## src/rtl/frame_seq_pkg.sv

```systemverilog
// Shared types and defaults for the frame sequencer.
//   state_e          : sequencer FSM state encoding
//   STATE_W          : width of the state encoding
//   FRAME_CYCLES_DEF : default frame period in clocks (60 Hz at 50 MHz)
package frame_seq_pkg;

  localparam int unsigned FRAME_CYCLES_DEF = 833333;
  localparam int          STATE_W          = 4;

  typedef enum logic [STATE_W-1:0] {
    S_IDLE,
    S_CLEAR,
    S_CLEAR_WAIT,
    S_DRAW,
    S_DRAW_WAIT,
    S_HOLD,
    S_ERASE,
    S_ERASE_WAIT,
    S_ADVANCE
  } state_e;

endpackage

```

## src/rtl/frame_sequencer_timer.sv

```systemverilog
// frame_timer: restartable saturating cycle counter that marks the end of
// a frame period.
//   clock   in  : system clock
//   reset   in  : asynchronous active-high reset
//   restart in  : the cycle in which this is high counts as cycle 0
//   done    out : high once FRAME_CYCLES-1 cycles have elapsed since the
//                 restart cycle; held until the next restart
module frame_timer
  import frame_seq_pkg::*;
#(
  parameter int unsigned FRAME_CYCLES = FRAME_CYCLES_DEF,
  parameter int          CNT_W        = 20
) (
  input  logic clock,
  input  logic reset,
  input  logic restart,
  output logic done
);

  localparam logic [CNT_W-1:0] LAST = CNT_W'(FRAME_CYCLES - 1);

  logic [CNT_W-1:0] count_q, count_d;

  always_comb begin
    count_d = count_q;
    // The restart cycle itself is count 0, so the following cycle reads 1.
    if (restart)              count_d = CNT_W'(1);
    else if (count_q != LAST) count_d = count_q + 1'b1;
  end

  // NOTE: sequential state uses non-blocking assignments so every register
  // samples the pre-edge values of its neighbours.
  always_ff @(posedge clock or posedge reset) begin
    if (reset) count_q <= '0;
    else       count_q <= count_d;
  end

  assign done = (count_q == LAST);

endmodule

```

## src/rtl/frame_sequencer.sv

```systemverilog
// frame_sequencer: per-frame animation controller. Clears the screen once,
// then repeats draw -> hold for the frame period -> erase -> advance angle.
// Optional macro FRAME_SEQ_SINGLE_STEP_EN adds a 'step' input that runs
// exactly one frame from IDLE while run is low.
//   clock, reset            : clock and asynchronous active-high reset
//   run                     : level; frames repeat while high
//   clear_start/clear_done  : clear-engine handshake (one-cycle pulses)
//   draw_start/draw_done    : draw-engine handshake (one-cycle pulses)
//   draw_erase              : 1 = current draw uses the background colour
//   angle                   : rotation angle for the transform
//   frame_tick              : one-cycle pulse at the end of each frame
//   busy                    : high in every state except IDLE
//   overrun                 : sticky; a draw outlasted the frame period
module frame_sequencer
  import frame_seq_pkg::*;
#(
  parameter int unsigned FRAME_CYCLES = FRAME_CYCLES_DEF,
  parameter int          CNT_W        = 20,
  parameter int          ANGLE_W      = 8,
  parameter int unsigned ANGLE_STEP   = 1
) (
  input  logic               clock,
  input  logic               reset,
  input  logic               run,
`ifdef FRAME_SEQ_SINGLE_STEP_EN
  input  logic               step,
`endif
  output logic               clear_start,
  input  logic               clear_done,
  output logic               draw_start,
  output logic               draw_erase,
  input  logic               draw_done,
  output logic [ANGLE_W-1:0] angle,
  output logic               frame_tick,
  output logic               busy,
  output logic               overrun
);

  state_e             state_q;
  logic               first_frame_q;
  logic               single_q;
  logic               clear_start_q, draw_start_q, draw_erase_q;
  logic               frame_tick_q, busy_q, overrun_q;
  logic [ANGLE_W-1:0] angle_q;
  logic               timer_done;
  logic               go, go_single;

`ifdef FRAME_SEQ_SINGLE_STEP_EN
  assign go        = run | step;
  assign go_single = ~run & step;
`else
  assign go        = run;
  assign go_single = 1'b0;
`endif

  frame_timer #(
    .FRAME_CYCLES (FRAME_CYCLES),
    .CNT_W        (CNT_W)
  ) u_timer (
    .clock   (clock),
    .reset   (reset),
    .restart (state_q == S_DRAW),
    .done    (timer_done)
  );

  // Outputs are registered: each pulse is raised on the edge that enters
  // the state it belongs to, so it is high for exactly that state's cycle.
  always_ff @(posedge clock or posedge reset) begin
    if (reset) begin
      state_q       <= S_IDLE;
      first_frame_q <= 1'b1;
      single_q      <= 1'b0;
      clear_start_q <= 1'b0;
      draw_start_q  <= 1'b0;
      draw_erase_q  <= 1'b0;
      frame_tick_q  <= 1'b0;
      busy_q        <= 1'b0;
      overrun_q     <= 1'b0;
      angle_q       <= '0;
    end else begin
      clear_start_q <= 1'b0;
      draw_start_q  <= 1'b0;
      frame_tick_q  <= 1'b0;
      case (state_q)
        S_IDLE: if (go) begin
          single_q <= go_single;
          busy_q   <= 1'b1;
          if (first_frame_q) begin
            state_q       <= S_CLEAR;
            clear_start_q <= 1'b1;
          end else begin
            state_q      <= S_DRAW;
            draw_start_q <= 1'b1;
            draw_erase_q <= 1'b0;
          end
        end
        S_CLEAR: state_q <= S_CLEAR_WAIT;
        S_CLEAR_WAIT: if (clear_done) begin
          first_frame_q <= 1'b0;
          state_q       <= S_DRAW;
          draw_start_q  <= 1'b1;
          draw_erase_q  <= 1'b0;
        end
        S_DRAW: state_q <= S_DRAW_WAIT;
        S_DRAW_WAIT: if (draw_done) begin
          // Period already used up: flag it; HOLD then lasts one cycle.
          if (timer_done) overrun_q <= 1'b1;
          state_q <= S_HOLD;
        end
        S_HOLD: if (timer_done) begin
          state_q      <= S_ERASE;
          draw_start_q <= 1'b1;
          draw_erase_q <= 1'b1;
        end
        S_ERASE: state_q <= S_ERASE_WAIT;
        S_ERASE_WAIT: if (draw_done) begin
          state_q      <= S_ADVANCE;
          frame_tick_q <= 1'b1;
          draw_erase_q <= 1'b0;
        end
        S_ADVANCE: begin
          angle_q <= angle_q + ANGLE_W'(ANGLE_STEP);
          if (run && !single_q) begin
            state_q      <= S_DRAW;
            draw_start_q <= 1'b1;
          end else begin
            state_q  <= S_IDLE;
            busy_q   <= 1'b0;
            single_q <= 1'b0;
          end
        end
        default: begin
          state_q <= S_IDLE;
          busy_q  <= 1'b0;
        end
      endcase
    end
  end

  assign clear_start = clear_start_q;
  assign draw_start  = draw_start_q;
  assign draw_erase  = draw_erase_q;
  assign frame_tick  = frame_tick_q;
  assign busy        = busy_q;
  assign overrun     = overrun_q;
  assign angle       = angle_q;

endmodule

```

## config.mk

```make
export PLATFORM = asap7
export DESIGN_NAME = frame_sequencer
export DESIGN_NICKNAME = d
export VERILOG_FILES = /design/src/rtl/frame_seq_pkg.sv /design/src/rtl/frame_sequencer_timer.sv /design/src/rtl/frame_sequencer.sv
export SDC_FILE = /design/constraint.sdc
export NUM_CORES = 1
export LEC_CHECK = 0
export BUFFER_PORTS_ARGS = -buffer_cell BUFx2_ASAP7_75t_R
export CORE_MARGIN = 0.5
export CORE_UTILIZATION = 35
export CORNER = WC
export CTS_CLUSTER_SIZE = 28
export DETAILED_ROUTE_END_ITERATION = 7
export GPL_TIMING_DRIVEN = 0
export PLACE_DENSITY_LB_ADDON = 0.12
export SLEW_MARGIN = 20
export SYNTH_ARGS = -nofsm -noshare
export SYNTH_HDL_FRONTEND = slang
export SYNTH_SLANG_ARGS = --single-unit
```

## constraint.sdc

```tcl
# times in ps, capacitances in fF
create_clock -name clock -period 645 [get_ports clock]
set_clock_uncertainty 5 [all_clocks]
set_input_delay 32.25 -clock clock [delete_from_list [all_inputs] [get_ports clock]]
set_output_delay 32.25 -clock clock [all_outputs]
set_load 3 [all_outputs]
```

==> results.json, run 1 <==
{
  "vdd_drop_max_mv": 1.548,
  "rows": 34,
  "first_pass_iters": 3,
  "htree_levels": 2,
  "m4WireLength_um": 30,
  "routed_via_density": 5.885,
  "max_slew_margin_pct": 68.65,
  "cp.arrival_ps": 606,
  "pin_count": 19,
  "p_int_w": 0.0001186,
  "port_buffers": 18,
  "track_usage_pct": 6.570,
  "finalMaxSlewViolations": 0,
  "hold_path_class": "in2async",
  "synth_seq_cells": 39,
  "power.density_nw_per_um2": 5290,
  "rsz0062_at_grt": "false",
  "final_layout_size_suffix_gt1_share_pct": 30.00,
  "period_minus_slack_ps": 555.9,
  "die_w_um": 10.33,
  "synth_area_per_cell_um2": 0.1464,
  "core_um2": 84.77,
  "root_buffer": "BUFx2",
  "worstSetupPathType": "reg2reg",
  "route.vias.total": 2048,
  "clock_latency_ps": 81,
  "p_switching_w": 0.00007769,
  "antenna_cells": 0,
  "cts_max_path_buffers": 2,
  "hold_viol_final": 0,
  "drt_wl_total_um": 541,
  "seqPwrFrac_pct": 33.6,
  "tns_ps": 0,
  "cts_tree": "built",
  "final.fill_count": 479,
  "place_congestion": 0.5384,
  "fin_nets": 284,
  "pre_cts_slack_ps": 102.5,
  "status": "completed",
  "ys_types": 31,
  "clkPwrFrac_pct": 20.4,
  "clkSinkCount": 39,
  "wl_m2_um": 232,
  "hpwlAfterDp_um": 401.2,
  "worstPathRequired_ps": 695,
  "wl_m3_um": 268,
  "fmax_mhz": 1799,
  "grt_pass1_vias": 1958,
  "routedWlPerCell_um": 1.555,
  "cts_made_buffers": 5,
  "netlist_area_um2": 30.44,
  "grt_max_degree": 16,
  "yosysSeqAreaShare_pct": 48.56,
  "synth_top_area_share_pct": 48.56,
  "ant_nets": 0,
  "grt_pass1_wl_um": 914,
  "start_util_pct": 35.91,
  "p_comb_share_pct": 46.0,
  "synth.yosys.warnings": 1,
  "p_leak_nw": 374.0,
  "syn_to_final_growth_pct": 22.13,
  "ys_top_cells_by_area": "DFFASRHQNx1 (49%), OAI21x1 (4.2%), AND3x1 (4.0%)",
  "crit_fanout": 9,
  "ctsResizeCount": 0,
  "maxCapViolations": 0,
  "fin_crit_sh_pct": 86.18,
  "setup_violations": 0,
  "end_kind": "flop",
  "setup_ws_ps": 89.12,
  "max_slew.worst_pin.slew_ps": 100.3,
  "die_area_um2": 106.6,
  "swShare_pct": 39.50,
  "startpoint_type": "flop",
  "cts.clk_slew.worst_paths_ps": 57,
  "drc": 0,
  "synthCells": 208,
  "most-common-layout-cells": "DFFASRHQNx1 (39), TIEHIx1 (39), BUFx2 (35)",
  "synth_top_cell_by_area": "DFFASRHQNx1",
  "overflow": 0,
  "drtIter0Drc": 26,
  "dieHeight_um": 10.33,
  "rrSetupSlack_ps": 89
}
==> cells in the mapped netlist <==
cell type,count
DFFASRHQNx1,39
INVx1,28
AND3x1,14
NAND2x1,14
AND4x1,11
OAI21x1,11
OR3x1,10
AND2x2,9
OR2x2,8
XNOR2x2,7
AO21x1,6
BUFx2,6
NOR2x1,6
AND5x1,5
OA211x2,4
OA21x2,4
OR4x1,4
OR5x1,4
AO221x1,2
AOI21x1,2
BUFx6f,2
OR2x4,2
XOR2x2,2
AND3x2,1
AOI22x1,1
BUFx3,1
MAJx2,1
NAND3x1,1
OR3x2,1
OR5x2,1
TIEHIx1,1
==> timing repair <==
item / in CTS / in global routing
hold buffers: 6 / 0
endpoints found under the hold margin: 15 / 0
setup buffers: 0 / 0
==> area by class of cell <==
type / instances / area, um2 / area share (%)
plain buffers: 9 / 0.8165 / 2.196
clock buffers: 8 / 0.9769 / 2.627
inverters: 28 / 1.239 / 3.333
multi-input cells: 131 / 13.57 / 36.51
flip-flops and latches: 39 / 14.78 / 39.76
well taps: 68 / 1.983 / 5.333
tie cells: 39 / 1.706 / 4.588
repair buffers: 26 / 2.100 / 5.647
==> metrics by stage <==
stage | cell area, um2 | hold slack, ps | total power [W] | util, % | cells
global route | 37.18 | 2.715 | 0.0002048 | 43.86 | 348
CTS | 37.18 | 3.315 | 0.0001984 | 43.86 | 348
global placement | 35.40 | 63.60 | 0.0001569 | 41.76 | 332
detailed placement | 35.76 | 55.55 | 0.0001573 | 42.19 | 334
finish | 37.18 | 5.066 | 0.0001967 | 43.86 | 348
floorplan | 32.11 | 30.40 | 0.0001429 | - | 246
==> final timing paths <==
| check | startpoint | to | cells after the start |
|---|---|---|---|
| min in group clock | run | clear_start$_DFF_PP0_ | 4 |
| worst max-delay path | u_timer.count_q[0]$_DFFE_PP0P_ | u_timer.count_q[13]$_DFFE_PP0P_ | 7 |
| worst max register to register | u_timer.count_q[0]$_DFFE_PP0P_ | u_timer.count_q[13]$_DFFE_PP0P_ | 7 |
| worst min register to register | u_timer.count_q[18]$_DFFE_PP0P_ | u_timer.count_q[18]$_DFFE_PP0P_ | 1 |
| worst min-delay path | reset | angle[6]$_DFFE_PP0P_ | 4 |
| max in group asynchronous | reset | first_frame_q$_DFFE_PP1P_ | 5 |
==> flip-flops by register name (all words and copies together) (netlist names) <==
name	cells
first_frame_q	1
angle	8
state_q	4
frame_tick	1
draw_start	1
clear_start	1
overrun	1
u_timer.count_q	20
draw_erase	1
busy	1
==> layer usage <==
| metal | share of wire, % | track usage (%) |
|---|---|---|
| M7 | 0 | 0 |
| M6 | 0 | 0 |
| M5 | 1.7 | 1.673 |
| M4 | 5.5 | 2.099 |
| M3 | 50 | 12.90 |
| M2 | 43 | 15.40 |
==> power by group through the flow <==
stage	clock network [W]	logic [W]	registers, W
floorplan	0	0.0000771	0.0000658
global placement	0	0.0000892	0.0000677
detailed placement	0	0.0000898	0.0000676
CTS	0.0000413	0.0000908	0.0000663
global route	0.0000427	0.0000947	0.0000674
finish	0.0000401	0.0000904	0.0000662
==> worst max-delay path, cell delays in order, from the launching register on <==
cell and delay, ps:
DFFASRHQNx1 138, OR5x2 103, OR5x1 83, BUFx6f 37, OR3x2 72, OAI21x1 22
OA211x2 46, BUFx6f 24
==> logic make-up (layout without fill, tap and decap cells) <==
kind of cell,count (synthesis),count (layout),synth area share (%)
xor+xnor,9,9,4.741
compound gates,30,30,11.02
flops,39,39,48.56
simple gates,91,91,28.40
buf+inv,37,71,6.705
other cells,1,39,0.1437
fa+ha+maj,1,1,0.4310
Note: power is estimated with default switching activity, not from simulation.
==> run 2: changes to the inputs <==
Clock period 645 ps to 520 ps, I/O delays scaled along.
==> run 2 against run 1 <==
Compared with the run above:
- combinational power is 36% higher
- global-route usage rose by 0.084 points
- fmax is 10% higher
- total power up 27%
- sequential share of layout area fell by 0.78 points
- die area is the same
- clock-buffer cell count unchanged
- clock power increased by 24%
- critical path depth is the same
- register-to-register slack worse by 74 ps
- worst setup slack worse by 74 ps
- critical path type unchanged
- largest cell class unchanged
==> results.json, run 2 (synthesis results as in run 1) <==
{
  "largest-register": "u_timer.count_q",
  "max_slew.worst_pin.slew_ps": 101.1,
  "hold_path_class": "in2reg",
  "fmax_mhz": 1982,
  "hpwlAfterDp_um": 401.8,
  "track_usage_pct": 6.654,
  "maxCapViolations": 0,
  "drtIter0Drc": 22,
  "grt_pass1_vias": 2031,
  "layout_commonest_cell": "BUFx2",
  "grt_max_degree": 17,
  "fin_crit_sh_pct": 97.02,
  "vdd_drop_max_mv": 1.923,
  "pin_count": 19,
  "clock_latency_ps": 81,
  "max_slew_margin_pct": 68.41,
  "p_leak_nw": 386.0,
  "core_um2": 84.77,
  "tns_ps": 0,
  "port_buffers": 18,
  "period_minus_slack_ps": 504.5,
  "start_util_pct": 35.91,
  "cts_tree": "built",
  "die_area_um2": 106.6,
  "worstPathRequired_ps": 570,
  "ant_nets": 0,
  "route.vias.total": 2154,
  "place_congestion": 0.5381,
  "hold-worst-slack_ps": 12.20,
  "rsz0062_at_grt": "false",
  "cp.arrival_ps": 555,
  "syn_to_final_growth_pct": 24.57,
  "cts_max_path_buffers": 2,
  "routed_via_density": 6.034,
  "rows": 34,
  "grt_pass1_wl_um": 921,
  "antenna_cells": 0,
  "hold_viol_final": 0,
  "first_pass_iters": 2,
  "overflow": 0,
  "setup_violations": 0,
  "finalMaxSlewViolations": 0,
  "clkSinkCount": 39,
  "startpoint_type": "flop",
  "drc": 0,
  "end_kind": "flop",
  "largest_reg_flops": 20,
  "status": "completed",
  "final_layout_size_suffix_gt1_share_pct": 32.18,
  "die_w_um": 10.33,
  "ctsResizeCount": 0,
  "cts_made_buffers": 5,
  "root_buffer": "BUFx2",
  "drt_wl_total_um": 551,
  "fin_nets": 293,
  "htree_levels": 2,
  "power.density_nw_per_um2": 6588,
  "routedWlPerCell_um": 1.543,
  "most-common-layout-cells": "BUFx2 (44), DFFASRHQNx1 (39), TIEHIx1 (39)",
  "crit_fanout": 9,
  "dieHeight_um": 10.33,
  "worstSetupPathType": "reg2reg",
  "cts.clk_slew.worst_paths_ps": 59
}
-- run 2: changes by cell type in the layout (fill, tap and decap cells not counted) --
cell	change
BUFx2	+9
BUFx6f	-1
BUFx12	+1
-- run 2: cell type report --
class	instances	area, um2
fillers	464	46.85
flip-flops and latches	39	14.78
multi-input cells	131	13.57
repair buffers	35	2.843
well taps	68	1.983
tie cells	39	1.706
inverters	28	1.239
clock buffers	8	0.9769
plain buffers	9	0.8165
-- run 2: layer usage --
metal	GRT usage [%]	routed length [um]	share of wire, %
M2	15.12	234	42
M3	13.13	269	49
M4	2.024	33	6.0
M5	2.257	14	2.5
M6	0	0	0
M7	0	0	0
-- run 2: critical path, stage by stage (launching register included) --
cell and delay (ps):
DFFASRHQNx1 110, OR5x2 90, OR5x1 81, BUFx6f 37, OR3x2 66, OAI21x1 21
OA211x2 46, BUFx6f 24
-- run 2: per-stage QoR --
step                instance area, um2  util, %  setup slack, ps  total power (W)  instances
floorplan                        32.11        -           -2.241        0.0001772        246
global placement                 35.40    41.76           -24.85        0.0001945        332
detailed placement               35.85    42.29           -24.48        0.0001952        334
CTS                              37.78    44.56            7.786        0.0002500        355
global route                     37.92    44.74            6.670        0.0002600        357
finish                           37.92    44.74            15.47        0.0002498        357
-- run 2: path summary, 6_finish.rpt --
path                       slack (ps)                               to                       startpoint  cells after the start
setup / recovery                   15  u_timer.count_q[13]$_DFFE_PP0P_   u_timer.count_q[2]$_DFFE_PP0P_                      7
hold / removal                     12            clear_start$_DFF_PP0_                              run                      4
setup reg to reg                   15  u_timer.count_q[13]$_DFFE_PP0P_   u_timer.count_q[2]$_DFFE_PP0P_                      7
hold reg to reg                    88  u_timer.count_q[18]$_DFFE_PP0P_  u_timer.count_q[18]$_DFFE_PP0P_                      1
max in group asynchronous         444        first_frame_q$_DFFE_PP1P_                            reset                      5
min in group asynchronous          19        first_frame_q$_DFFE_PP1P_                            reset                      5
-- run 2: power breakdown --
part           total (W)  leakage [nW]  switching [W]  internal (W)
sequential     0.0000774          76.6     0.00000919     0.0000681
combinational   0.000123           292      0.0000658     0.0000566
clock          0.0000498          17.4      0.0000231     0.0000266
total           0.000250           386      0.0000981      0.000151
-- run 2: timing repair --
action / in CTS / in global routing
endpoints found under the setup margin: 6 / 1
pin swaps: 1 / 1
endpoints found under the hold margin: 23 / 0
setup buffers: 6 / 2
hold buffers: 7 / 0
==> run 3: changes to the inputs <==
Settings changed: CORE_ASPECT_RATIO from default to 1.4.
==> run 3 against run 2 <==
Compared with the run above:
- via count decreased by 2.1%
- highest routed layer unchanged
- critical path type unchanged
- hold slack worse by 6.6 ps
- final area up 0.65%
- non-clock buffer count shrank 1
- register-to-register slack better by 8 ps
==> results.json, run 3 (synthesis results as in run 1) <==
{
  "drt_wl_total_um": 545,
  "first_pass_iters": 2,
  "clkSinkCount": 39,
  "largest-register": "u_timer.count_q",
  "worstPathRequired_ps": 569,
  "rsz0062_at_grt": "false",
  "path_cells": "OR5x2 -> OR5x1 -> BUFx6f -> OR3x2 -> OAI21x1 -> OA211x2 -> BUFx6f",
  "grt_pass1_vias": 1972,
  "die_area_um2": 106.9,
  "rr_endpoint": "u_timer.count_q[13]$_DFFE_PP0P_",
  "hold_viol_final": 0,
  "wl_m3_um": 295,
  "route.vias.total": 2108,
  "cts_tree": "built",
  "cp.arrival_ps": 545,
  "end_kind": "flop",
  "maxCapViolations": 0,
  "path_delay_family": "simple AND/OR/NAND/NOR gates",
  "max_stage_delay_ps": 101,
  "fin_util_pct": 45.14,
  "routedWlPerCell_um": 1.481,
  "r2r-start": "u_timer.count_q[0]$_DFFE_PP0P_",
  "status": "completed",
  "most-common-layout-cells": "DFFASRHQNx1 (39), TIEHIx1 (39), BUFx2 (38)",
  "finalPower_w": 0.0002466,
  "grt_max_degree": 24,
  "max_slew_margin_pct": 69.16,
  "fin_crit_sh_pct": 95.51,
  "grt_pass1_wl_um": 912,
  "tns_ps": 0,
  "routed_via_density": 5.728,
  "port_buffers": 18,
  "cts.clk_slew.worst_paths_ps": 36,
  "finalMaxSlewViolations": 0,
  "largest_reg_flops": 20,
  "slowest_stage": "DFFASRHQNx1",
  "power.density_nw_per_um2": 6461,
  "setup_violations": 0,
  "cts_max_path_buffers": 2,
  "cts_made_buffers": 5,
  "period_minus_slack_ps": 496.6,
  "r2r_cells": 7,
  "startpoint_type": "flop",
  "drc": 0,
  "die_w_um": 8.882,
  "antenna_cells": 0,
  "fin_nets": 292,
  "track_usage_pct": 6.707,
  "pin_count": 19,
  "place_congestion": 0.5347,
  "root_buffer": "BUFx4",
  "hold_path_class": "in2async",
  "rows": 40,
  "final.fill_count": 472,
  "dieHeight_um": 12.04,
  "rrSetupSlack_ps": 23,
  "vdd_drop_max_mv": 1.849,
  "core_um2": 84.56,
  "drtIter0Drc": 55,
  "htree_levels": 2,
  "worstSetupPathType": "reg2reg",
  "syn_to_final_growth_pct": 25.38,
  "wl_m2_um": 208,
  "routed.top_layer": "M5",
  "max_slew.worst_pin.slew_ps": 98.69,
  "p_leak_nw": 385.6,
  "hpwlAfterDp_um": 400.5,
  "start_util_pct": 36.00,
  "fmax_mhz": 2014,
  "crit_path_frequent_cell": "BUFx6f",
  "final_layout_size_suffix_gt1_share_pct": 31.94,
  "overflow": 0,
  "ant_nets": 0,
  "critPathBufInv": 2,
  "crit_fanout": 9,
  "ctsResizeCount": 0,
  "m4WireLength_um": 28,
  "clock_latency_ps": 81
}
## run 3: worst max path at each step
stage	startpoint	end	slack, ps	cells past startpoint
global placement	u_timer.count_q[0]$_DFFE_PP0P_	u_timer.count_q[13]$_DFFE_PP0P_	-23	7
finish	u_timer.count_q[0]$_DFFE_PP0P_	u_timer.count_q[13]$_DFFE_PP0P_	23	7
detailed placement	u_timer.count_q[0]$_DFFE_PP0P_	u_timer.count_q[13]$_DFFE_PP0P_	-22	7
global route	u_timer.count_q[0]$_DFFE_PP0P_	u_timer.count_q[13]$_DFFE_PP0P_	9	7
CTS	u_timer.count_q[0]$_DFFE_PP0P_	u_timer.count_q[13]$_DFFE_PP0P_	11	7
floorplan	u_timer.count_q[0]$_DFFE_PP0P_	u_timer.count_q[13]$_DFFE_PP0P_	-2	7
## run 3: repair_timing
| item | 4_1_cts | 5_1_grt |
|---|---|---|
| cloned | 0 | 0 |
| hold buffers | 6 | 0 |
| setup buffers | 6 | 3 |
| pin swaps | 1 | 1 |
| hold endpoints to repair | 20 | 0 |
| endpoints found under the setup margin | 4 | 1 |
## run 3: metal layers
metal | GRT usage [%] | vias to the layer above
M6 | 0 | 0
M5 | 2.439 | 0
M7 | 0 | -
M3 | 14.50 | 64
M4 | 1.526 | 14
M1 | - | 831
M2 | 14.13 | 1199
## run 3: through the flow
stage | hold WS (ps) | std cells | setup slack, ps | instance area, um2
final | 5.582 | 368 | 23.35 | 38.17
after global routing | 3.613 | 368 | 8.813 | 38.17
after CTS | 4.031 | 365 | 11.49 | 37.94
after detailed placement | 49.53 | 345 | -21.65 | 36.10
after global placement | 57.78 | 344 | -22.87 | 35.75
after floorplan | 24.15 | 246 | -2.241 | 32.11
## run 3: cell type report
type | instances | area [um2] | area share [%]
Timing Repair Buffer | 34 | 2.741 | 7.181
Clock inverter | 1 | 0.07290 | 0.1910
Inverter | 28 | 1.254 | 3.285
Multi-Input combinational cell | 131 | 13.57 | 35.56
Buffer | 9 | 0.8165 | 2.139
Sequential cell | 39 | 14.78 | 38.73
Clock buffer | 7 | 0.8894 | 2.330
Tie cell | 39 | 1.706 | 4.469
Tap cell | 80 | 2.333 | 6.112
## run 3: worst register-to-register path, stage delays in order (launching register included)
cell and delay [ps]:
DFFASRHQNx1 101, OR5x2 92, OR5x1 80, BUFx6f 37, OR3x2 65, OAI21x1 19, OA211x2 46, BUFx6f 24
## run 3: power breakdown
part / internal [W] / switching [W] / leakage, nW
clock: 0.0000255 / 0.0000229 / 16.9
sequential: 0.0000683 / 0.00000906 / 76.6
combinational: 0.0000556 / 0.0000647 / 292
total: 0.000150 / 0.0000967 / 386
